<file path="src/rtl/uart_pkg.sv">
// Shared UART transmitter types: FSM state encoding, frame bit counts and the
// holding-register payload captured on acceptance.
package uart_pkg;

  localparam int unsigned DEFAULT_CLKS_PER_BIT = 434;
  localparam int unsigned BAUD_CNT_W           = 16;

  localparam int unsigned START_BITS  = 1;
  localparam int unsigned STOP_BITS   = 1;
  localparam int unsigned DATA_BITS_8 = 8;
  localparam int unsigned DATA_BITS_7 = 7;
  localparam int unsigned BIT_IDX_W   = 3;

  typedef enum logic [2:0] {
    ST_IDLE   = 3'd0,
    ST_START  = 3'd1,
    ST_DATA   = 3'd2,
    ST_PARITY = 3'd3,
    ST_STOP   = 3'd4
  } tx_state_e;

  typedef struct packed {
    logic [7:0] data;
    logic       eight;
    logic       pen;
    logic       ohel;
  } tx_req_t;

  // Index of the final data bit for the selected frame size.
  function automatic logic [BIT_IDX_W-1:0] last_data_idx(input logic eight);
    return eight ? BIT_IDX_W'(DATA_BITS_8 - 1) : BIT_IDX_W'(DATA_BITS_7 - 1);
  endfunction

endpackage

</file>
<file path="src/rtl/uart_tx_if.sv">
// Host-side load handshake and serial line of the UART transmitter.
interface uart_tx_if;

  logic       tx_start;
  logic [7:0] tx_data;
  logic       eight;
  logic       pen;
  logic       ohel;
  logic       tx;
  logic       tx_rdy;
  logic       tx_busy;

  modport master (
    output tx_start,
    output tx_data,
    output eight,
    output pen,
    output ohel,
    input  tx,
    input  tx_rdy,
    input  tx_busy
  );

  modport slave (
    input  tx_start,
    input  tx_data,
    input  eight,
    input  pen,
    input  ohel,
    output tx,
    output tx_rdy,
    output tx_busy
  );

endinterface

</file>
<file path="src/rtl/uart_baud_cnt.sv">
// Bit-period timer: counts CLKS_PER_BIT cycles per serial bit and raises a
// registered bit_done_o during the final cycle of every bit while running.
module uart_baud_cnt
  import uart_pkg::*;
#(
  parameter int unsigned CLKS_PER_BIT = DEFAULT_CLKS_PER_BIT
) (
  input  logic clk,
  input  logic reset,
  input  logic clear_i,
  input  logic run_i,
  output logic bit_done_o
);

  localparam int unsigned CNT_W = BAUD_CNT_W;
  localparam logic [CNT_W-1:0] LAST = CNT_W'(CLKS_PER_BIT - 1);

  logic [CNT_W-1:0] cnt_q, cnt_d;
  logic             done_q, done_d;

  // Reload at each bit boundary, on a fresh start, and whenever the line idles.
  always_comb begin
    cnt_d  = cnt_q + CNT_W'(1);
    done_d = 1'b0;
    if (clear_i || !run_i || (cnt_q == LAST)) begin
      cnt_d = '0;
    end
    done_d = run_i && (cnt_d == LAST);
  end

  always_ff @(posedge clk) begin
    if (!reset) begin
      cnt_q  <= '0;
      done_q <= 1'b0;
    end else begin
      cnt_q  <= cnt_d;
      done_q <= done_d;
    end
  end

  assign bit_done_o = done_q;

endmodule

</file>
<file path="src/rtl/uart_tx.sv">
// UART transmitter: one-deep holding register feeding a frame FSM and shift
// register. Build with UART_TX_PARITY_EN to enable the optional parity bit.
module uart_tx
  import uart_pkg::*;
#(
  parameter int unsigned CLKS_PER_BIT = DEFAULT_CLKS_PER_BIT
) (
  input  logic     clk,
  input  logic     reset,
  uart_tx_if.slave bus
);

  tx_state_e              state_q, state_d;
  tx_req_t                hold_q, hold_d;
  logic                   tx_rdy_q, tx_rdy_d;
  logic [7:0]             shift_q, shift_d;
  logic [BIT_IDX_W-1:0]   bit_idx_q, bit_idx_d;
  logic                   fr_eight_q, fr_eight_d;
  logic                   fr_par_en_q, fr_par_en_d;
  logic                   fr_par_bit_q, fr_par_bit_d;
  logic                   tx_q, tx_d;
  logic                   busy_q, busy_d;

  logic                   bit_done;
  logic                   accept_c;
  logic                   load_c;
  logic                   load_par_en_c;
  logic                   load_par_bit_c;

`ifdef UART_TX_PARITY_EN
  logic [7:0]             load_bits_c;

  // Parity covers only the bits actually sent; bit 7 is excluded for 7-bit frames.
  assign load_bits_c    = hold_q.eight ? hold_q.data : {1'b0, hold_q.data[6:0]};
  assign load_par_en_c  = hold_q.pen;
  assign load_par_bit_c = (^load_bits_c) ^ hold_q.ohel;
`else
  logic                   unused_par_c;

  assign load_par_en_c  = 1'b0;
  assign load_par_bit_c = 1'b0;
  assign unused_par_c   = hold_q.pen ^ hold_q.ohel;
`endif

  assign accept_c = bus.tx_start && tx_rdy_q;

  uart_baud_cnt #(
    .CLKS_PER_BIT (CLKS_PER_BIT)
  ) u_baud (
    .clk        (clk),
    .reset      (reset),
    .clear_i    (state_q == ST_IDLE),
    .run_i      (state_d != ST_IDLE),
    .bit_done_o (bit_done)
  );

  // Next-state, holding/shift register updates and registered line outputs.
  always_comb begin
    state_d      = state_q;
    hold_d       = hold_q;
    tx_rdy_d     = tx_rdy_q;
    shift_d      = shift_q;
    bit_idx_d    = bit_idx_q;
    fr_eight_d   = fr_eight_q;
    fr_par_en_d  = fr_par_en_q;
    fr_par_bit_d = fr_par_bit_q;
    tx_d         = 1'b1;
    busy_d       = 1'b0;
    load_c       = 1'b0;

    unique case (state_q)
      ST_IDLE: begin
        if (!tx_rdy_q) begin
          load_c = 1'b1;
        end
      end
      ST_START: begin
        if (bit_done) begin
          state_d = ST_DATA;
        end
      end
      ST_DATA: begin
        if (bit_done) begin
          if (bit_idx_q == last_data_idx(fr_eight_q)) begin
            state_d = fr_par_en_q ? ST_PARITY : ST_STOP;
          end else begin
            shift_d   = {1'b0, shift_q[7:1]};
            bit_idx_d = bit_idx_q + BIT_IDX_W'(1);
          end
        end
      end
      ST_PARITY: begin
        if (bit_done) begin
          state_d = ST_STOP;
        end
      end
      ST_STOP: begin
        if (bit_done) begin
          if (!tx_rdy_q) begin
            load_c = 1'b1;
          end else begin
            state_d = ST_IDLE;
          end
        end
      end
      default: begin
        state_d = ST_IDLE;
      end
    endcase

    // A transfer needs a full holding register, acceptance an empty one.
    if (load_c) begin
      state_d      = ST_START;
      shift_d      = hold_q.data;
      bit_idx_d    = '0;
      fr_eight_d   = hold_q.eight;
      fr_par_en_d  = load_par_en_c;
      fr_par_bit_d = load_par_bit_c;
      tx_rdy_d     = 1'b1;
    end else if (accept_c) begin
      hold_d.data  = bus.tx_data;
      hold_d.eight = bus.eight;
      hold_d.pen   = bus.pen;
      hold_d.ohel  = bus.ohel;
      tx_rdy_d     = 1'b0;
    end

    unique case (state_d)
      ST_START:  tx_d = 1'b0;
      ST_DATA:   tx_d = shift_d[0];
      ST_PARITY: tx_d = fr_par_bit_d;
      default:   tx_d = 1'b1;
    endcase
    busy_d = (state_d != ST_IDLE);
  end

  always_ff @(posedge clk) begin
    if (!reset) begin
      state_q      <= ST_IDLE;
      hold_q       <= '0;
      tx_rdy_q     <= 1'b1;
      shift_q      <= '0;
      bit_idx_q    <= '0;
      fr_eight_q   <= 1'b0;
      fr_par_en_q  <= 1'b0;
      fr_par_bit_q <= 1'b0;
      tx_q         <= 1'b1;
      busy_q       <= 1'b0;
    end else begin
      state_q      <= state_d;
      hold_q       <= hold_d;
      tx_rdy_q     <= tx_rdy_d;
      shift_q      <= shift_d;
      bit_idx_q    <= bit_idx_d;
      fr_eight_q   <= fr_eight_d;
      fr_par_en_q  <= fr_par_en_d;
      fr_par_bit_q <= fr_par_bit_d;
      tx_q         <= tx_d;
      busy_q       <= busy_d;
    end
  end

  assign bus.tx      = tx_q;
  assign bus.tx_rdy  = tx_rdy_q;
  assign bus.tx_busy = busy_q;

endmodule

</file>
<file path="src/flat_wrapper.sv">
// flat-port wrapper written by rule: the top's interface ports become plain ports
module uart_tx_flat import uart_pkg::*;
#(
  parameter int unsigned CLKS_PER_BIT = DEFAULT_CLKS_PER_BIT
)
  (clk, reset, bus_tx_start, bus_tx_data, bus_eight, bus_pen, bus_ohel, bus_tx, bus_tx_rdy, bus_tx_busy);
  uart_tx_if bus_i ();
  input  logic clk;
  input  logic reset;
  input wire logic [$bits(bus_i.tx_start)-1:0] bus_tx_start;
  input wire logic [$bits(bus_i.tx_data)-1:0] bus_tx_data;
  input wire logic [$bits(bus_i.eight)-1:0] bus_eight;
  input wire logic [$bits(bus_i.pen)-1:0] bus_pen;
  input wire logic [$bits(bus_i.ohel)-1:0] bus_ohel;
  output wire logic [$bits(bus_i.tx)-1:0] bus_tx;
  output wire logic [$bits(bus_i.tx_rdy)-1:0] bus_tx_rdy;
  output wire logic [$bits(bus_i.tx_busy)-1:0] bus_tx_busy;
  assign bus_i.tx_start = bus_tx_start;
  assign bus_i.tx_data = bus_tx_data;
  assign bus_i.eight = bus_eight;
  assign bus_i.pen = bus_pen;
  assign bus_i.ohel = bus_ohel;
  assign bus_tx = bus_i.tx;
  assign bus_tx_rdy = bus_i.tx_rdy;
  assign bus_tx_busy = bus_i.tx_busy;
  uart_tx #(.CLKS_PER_BIT(CLKS_PER_BIT)) u_core (.clk(clk), .reset(reset), .bus(bus_i));
endmodule
</file>
<file path="config.mk">
export PLATFORM = asap7
export DESIGN_NAME = uart_tx_flat
export DESIGN_NICKNAME = d
export VERILOG_FILES = /design/src/rtl/uart_pkg.sv /design/src/rtl/uart_tx_if.sv /design/src/rtl/uart_baud_cnt.sv /design/src/rtl/uart_tx.sv /design/src/flat_wrapper.sv
export SDC_FILE = /design/constraint.sdc
export NUM_CORES = 1
export LEC_CHECK = 0
export ABC_AREA = 1
export BUFFER_PORTS_ARGS = -buffer_cell BUFx3_ASAP7_75t_R
export CORE_UTILIZATION = 42
export CORNER = WC
export CTS_BUF_LIST = BUFx4_ASAP7_75t_R BUFx8_ASAP7_75t_R
export DETAILED_ROUTE_END_ITERATION = 6
export PLACE_DENSITY = 0.73
export SETUP_SLACK_MARGIN = 50.0
export SKIP_LAST_GASP = 1
export SYNTH_ARGS = -nofsm -noshare
export SYNTH_HDL_FRONTEND = slang
export SYNTH_HIERARCHICAL = 1
export SYNTH_MINIMUM_KEEP_SIZE = 0
export SYNTH_SLANG_ARGS = --single-unit
</file>
<file path="constraint.sdc">
# times in ps, capacitances in fF
create_clock -name clk -period 500 [get_ports clk]
set_input_delay 25 -clock clk [delete_from_list [all_inputs] [get_ports clk]]
set_output_delay 25 -clock clk [all_outputs]
set_load 1 [all_outputs]
</file>
==> results.toml, run 1 <==
[run_status]
status = "finished with violations"
violations = "negative setup slack"

[logic_synthesis]
syn_area_um2 = 40.2
syn_inst = 320
synth_nets = 334
yosys_warnings = 34
dominantRegCellSynth = "DFFHQNx1"
avgSynthCellArea_um2 = 0.126
ys_seq_elements = 45
synth_cell_types = 30
async_flop_share = 0
yosysSeqAreaShare = 0.327

[clocking]
htree_levels = 2
clock_latency_ps = 83
cts_root_buf = "BUFx4"
numCtsBuffers = 5
cts.reportedPaths.clkPinSlew_ps = 42
cts_tree = "done"
clock_sinks = 45
cts.path.max_buffers = 2

[worst_setup_path]
worstSetupPathType = "reg -> reg"
cp_data_required_time_ps = 578
path_max_fanout = 5
cp_top_family = "simple AND/OR/NAND/NOR gates"
crit_slowest_cell = "DFFHQNx1"
crit_path_start_kind = "flip-flop"
max_stage_delay_ps = 114
endpoint_kind = "flip-flop"
cpMostUsedCell = "NAND2x1"
worst-path-buf-inv = 3
cp_cell_sequence = "AND2x2, INVx6, OR3x1, AND2x2, NAND2x1, INVx1, NOR2x1, INVx1, AOI21x1, NAND2x1, NAND2x1, NOR2x1, NAND2x2, NOR3x2"
critPathArrivalTime_ps = 591

[power_and_ir_drop]
vdd_ir_drop_max_uv = 1470
power.density_nw_per_um2 = 3620
power.leakage_nw = 572

[global_routing]
grt_pass1_wl_um = 1020
gr-total-overflow = 0
grt_pass1_vias = 2387
grt_util_all_layers = 0.0557
grt_max_degree = 24

[timing]
fin_crit_sh = 1.03
fmax_mhz = 1950
drv_slew = 0
setup_viol = 3
rsz0062_at_grt = "yes"
tightest_slew_ps = 154
skew_ps = 6.21
finalCriticalPeriod_ps = 513
setup_ws_ps = -13.1
setup_tns_ps = -32.2
slew_headroom = 0.518
hold_viol = 0

[cells_and_area]
area_growth_pct = 15.3
antenna_cells = 0
fin_nets = 381
num-fill-cells = 461
layout-drive-gt1-share = 0.364
stdcell_count = 438

[die]
start_util = 0.437
num_rows = 35
core_um2 = 91.9
die-area_um2 = 139
die_x_um = 11.8
fp.dieH_um = 11.8
io_pins = 17

[place]
dpl.hpwl_um = 450
dp.cells = 417
portBuffers = 14
routabilityCongestion = 0.554
post-place-ws_ps = -3.67

[hold_path]
hp-class = "in -> reg"

[drt]
wirelength_um = 586
ant_nets = 0
drtIter0Drc = 31
detail_route.wl_per_cell_um = 1.34
vias = 2420
drc = 0
firstDrtPassIters = 4
viasPerCell = 5.53

[run]
drv_cap = 0
[final timing paths]
kind / startpoint / end / slack (ps) / depth (start not counted)
setup / recovery: u_core/state_q[1]$_SDFF_PN0_ / u_core/u_baud/bit_done_o$_SDFF_PN0_ / -13 / 14
hold / removal: bus_tx_start / u_core/bus.tx_rdy$_SDFFE_PP1P_ / 8 / 3
setup reg to reg: u_core/state_q[1]$_SDFF_PN0_ / u_core/u_baud/bit_done_o$_SDFF_PN0_ / -13 / 14
hold reg to reg: u_core/fr_par_bit_q$_SDFF_PN0_ / u_core/fr_par_bit_q$_SDFF_PN0_ / 83 / 1
[cell families after synthesis]
family          synth area share
compound gates             0.153
simple gates               0.401
xor+xnor                  0.0250
flops                      0.327
buf+inv                   0.0940
[metrics by stage]
stage	power (mW)	hold slack [ps]	util	cell area, um^2
3_5_place_dp	0.123	79.2	0.483	44.3
5_1_grt	0.173	6.20	0.504	46.3
6_report	0.168	7.85	0.504	46.3
3_3_place_gp	0.123	78.8	0.483	44.3
2_1_floorplan	0.117	69.0	-	40.2
4_1_cts	0.168	6.28	0.502	46.1
[layer usage]
metal	track usage	up-vias	part of all wire	wire, um
M1	-	1078	-	-
M2	0.134	1273	0.46	269
M3	0.109	59	0.47	275
M4	0.0129	10	0.044	26
M5	0.0148	0	0.026	15
M6	0	0	0	0
M7	0	-	0	0
[layout by cell type (no fill, tap or decap)]
cell,synthesis,routed
BUFx4,0,6
XOR2x1,2,2
OR3x1,2,2
INVx5,0,1
OA21x2,4,4
AOI22x1,6,6
NAND3x1,10,9
NAND3x2,3,4
DFFHQNx1,45,45
AO21x2,2,2
INVx3,2,3
OA211x2,9,9
INVx1,40,40
INVx2,7,7
INVx6,1,1
BUFx3,0,22
BUFx2,13,32
XOR2x2,3,3
NOR2x1,40,40
NAND2x1,40,40
AND3x1,15,15
BUFx6f,2,2
AOI21x1,16,16
XNOR2x1,1,1
AND2x4,4,4
NAND2x2,7,7
OAI21x1,9,9
NOR3x1,1,1
NOR3x2,1,1
AND2x2,12,12
NOR2x2,14,14
AO21x1,8,8
[registers in the layout, indices dropped and copies added (netlist names)]
register and cells:
u_core/u_baud/bit_done_o 1, u_core/bus.tx_rdy 1, u_core/state_q 3, u_core/bus.tx_busy 1, u_core/fr_par_bit_q 1, u_core/fr_eight_q 1
u_core/shift_q 8, u_core/u_baud/cnt_q 16, u_core/bus.tx 1, u_core/bit_idx_q 3, u_core/hold_q 9
[cells in the mapped netlist, types with 2 or more instances]
cell / count / share of area
AND3x1: 15 / 0.033
NAND2x2: 7 / 0.025
AND2x4: 4 / 0.015
OA211x2: 9 / 0.026
NAND3x1: 10 / 0.040
XOR2x1: 2 / 0.0087
XOR2x2: 3 / 0.012
NAND2x1: 40 / 0.087
DFFHQNx1: 45 / 0.33
AND2x2: 12 / 0.026
AO21x1: 8 / 0.017
NAND3x2: 3 / 0.022
INVx1: 40 / 0.044
NOR2x1: 40 / 0.087
NOR2x2: 14 / 0.051
OAI21x1: 9 / 0.026
OA21x2: 4 / 0.010
AOI21x1: 16 / 0.046
BUFx2: 13 / 0.024
BUFx6f: 2 / 0.0073
AOI22x1: 6 / 0.022
AO21x2: 2 / 0.0051
INVx3: 2 / 0.0036
OR3x1: 2 / 0.0044
INVx2: 7 / 0.010
[repair_timing]
action | 4_1_cts | 5_1_grt
setup buffers | 1 | 2
endpoints found under the setup margin | 17 | 17
hold buffers | 10 | 0
pin swaps | 3 | 9
gates resized for setup | 3 | 4
endpoints found under the hold margin | 18 | 0
[worst register-to-register path: cells and delay by family, from the launching register on]
family	cells	stage delay, ps
flops	1	114
buf+inv	3	48
compound gates	1	47
simple gates	10	299
[report_power, final]
| group | total, mW | switching (mW) | internal (mW) |
|---|---|---|---|
| logic | 0.0298 | 0.0154 | 0.0140 |
| registers | 0.0906 | 0.00214 | 0.0883 |
| clock network | 0.0472 | 0.0285 | 0.0187 |
[area by class of cell]
cell class / instances / area [um^2] / share of cell area
clock buffers: 6 / 0.612 / 0.0132
clock inverters: 2 / 0.175 / 0.00378
inverters: 50 / 2.42 / 0.0523
multi-input cells: 209 / 23.4 / 0.505
flip-flops and latches: 45 / 13.1 / 0.283
well taps: 70 / 2.04 / 0.0441
repair buffers: 56 / 4.55 / 0.0982
(Power assumes the default switching activity.)
==> inputs of run 2 (changes only) <==
Settings changed: BUFFER_PORTS_ARGS -buffer_cell BUFx3_ASAP7_75t_R to -buffer_cell BUFx2_ASAP7_75t_R.
==> run 2 against run 1 <==
Effect of this change: the flow still finishes with violations (negative setup slack); critical path depth up 2; clock skew decreased by 0.44 ps; worst hold slack improved by 1.7 ps; sequential power about the same; wire length rose by 0.85%.
==> results.toml, run 2 (synthesized netlist as in run 1, its figures left out) <==
[die]
core_um2 = 91.9
fp.dieH_um = 11.8
num_rows = 35
start_util = 0.437
die_x_um = 11.8
io_pins = 17
die-area_um2 = 139

[timing]
rsz0062_at_grt = "yes"
skew_ps = 5.77
fin_crit_sh = 1.01
setup_viol = 1
setup_tns_ps = -3.44
setup_ws_ps = -3.44
hold_viol = 0
drv_slew = 0
finalCriticalPeriod_ps = 503
slew_headroom = 0.522
fmax_mhz = 1990
tightest_slew_ps = 153

[run_status]
violations = "negative setup slack"
status = "finished with violations"

[cells_and_area]
largest_reg_flops = 16
final_common_cell = "BUFx2"
top_register = "u_core/u_baud/cnt_q"
fin_nets = 386
final_cell_mix = "BUFx2, DFFHQNx1, NOR2x1, NAND2x1, INVx1"
layout-drive-gt1-share = 0.381
largestRegisters = "u_core/u_baud/cnt_q: 16 flops, u_core/hold_q: 9 flops, u_core/shift_q: 8 flops"
antenna_cells = 0
area_growth_pct = 15.8

[global_routing]
grt_pass1_vias = 2395
grt_util_all_layers = 0.0564
grt_max_degree = 24
gr-total-overflow = 0
grt_pass1_wl_um = 1020

[place]
post-place-ws_ps = -6.33
dpl.hpwl_um = 466
portBuffers = 14
routabilityCongestion = 0.562

[worst_setup_path]
critPathArrivalTime_ps = 581
crit_path_start_kind = "flip-flop"
endpoint_kind = "flip-flop"
worstSetupPathType = "reg -> reg"
cp_data_required_time_ps = 578
path_max_fanout = 5

[drt]
dr_wl_m4_um = 32
drc = 0
m2_length_um = 262
detail_route.wl_per_cell_um = 1.33
ant_nets = 0
m3_length_um = 285
viasPerCell = 5.68
vias = 2518
drtIter0Drc = 43
wirelength_um = 591
firstDrtPassIters = 3

[clocking]
clock_latency_ps = 83
cts_tree = "done"
cts.path.max_buffers = 2
cts_root_buf = "BUFx4"
numCtsBuffers = 5
clock_sinks = 45
htree_levels = 2
cts.reportedPaths.clkPinSlew_ps = 42

[power_and_ir_drop]
power.total_uw = 166
power.density_nw_per_um2 = 3580
power.leakage_nw = 574
vdd_ir_drop_max_uv = 1070

[hold_path]
hp-class = "in -> reg"

[run]
drv_cap = 0
run 2: changes by cell type in the layout (fill, tap and decap cells not counted), sizes merged:
cell,change
BUF,+4
INV,+1
run 2: layer usage:
metal / part of all wire / GRT usage
M2: 0.44 / 0.131
M3: 0.48 / 0.114
M4: 0.054 / 0.0158
M5: 0.017 / 0.0136
M6: 0 / 0
M7: 0 / 0
run 2: timing repair:
item	4_1_cts	5_1_grt
setup endpoints to repair	17	17
pin swaps	6	9
hold buffers	9	0
endpoints found under the hold margin	9	0
setup buffers	4	2
gates resized for setup	7	3
run 2: path summary, 6_finish.rpt:
| check | from | end | slack, ps | depth (start not counted) |
|---|---|---|---|---|
| setup / recovery | u_core/state_q[1]$_SDFF_PN0_ | u_core/u_baud/bit_done_o$_SDFF_PN0_ | -3 | 16 |
| hold / removal | reset | u_core/u_baud/cnt_q[3]$_SDFF_PN0_ | 10 | 2 |
| setup reg to reg | u_core/state_q[1]$_SDFF_PN0_ | u_core/u_baud/bit_done_o$_SDFF_PN0_ | -3 | 16 |
| hold reg to reg | u_core/fr_par_bit_q$_SDFF_PN0_ | u_core/fr_par_bit_q$_SDFF_PN0_ | 86 | 1 |
run 2: report_power, final:
| part | total, mW | internal [mW] | switching, mW |
|---|---|---|---|
| clock | 0.0461 | 0.0167 | 0.0293 |
| combinational | 0.0297 | 0.0138 | 0.0155 |
| sequential | 0.0906 | 0.0883 | 0.00219 |
run 2: area by class of cell:
type,count,area [um^2]
fill,470,45.3
timing repair buffer,61,4.67
inverter,50,2.45
clock inverter,3,0.262
tap,70,2.04
clock buffer,5,0.510
multi-input combinational,209,23.5
sequential,45,13.1
run 2: worst max-delay path: stages (launching register included):
cell and delay, ps:
DFFHQNx1 103, BUFx3 42, NOR2x2 21, NAND3x2 21, NOR2x2 21, NOR2x2 20, AND2x4 31, NAND2x2 17
INVx2 11, NOR2x1 20, INVx1 19, AOI21x1 43, NAND2x1 29, NAND2x1 26, NOR2x1 26, NAND2x2 28
NOR3x2 18
run 2: per-stage QoR:
| step | instance area, um^2 | util | std cells | hold WS (ps) |
|---|---|---|---|---|
| after global routing | 46.5 | 0.506 | 443 | 7.34 |
| after CTS | 46.3 | 0.504 | 441 | 9.20 |
| after global placement | 44.3 | 0.483 | 420 | 80.8 |
| final | 46.5 | 0.506 | 443 | 9.60 |
| after detailed placement | 44.3 | 0.483 | 420 | 81.2 |
| after floorplan | 40.2 | - | 320 | 69.0 |
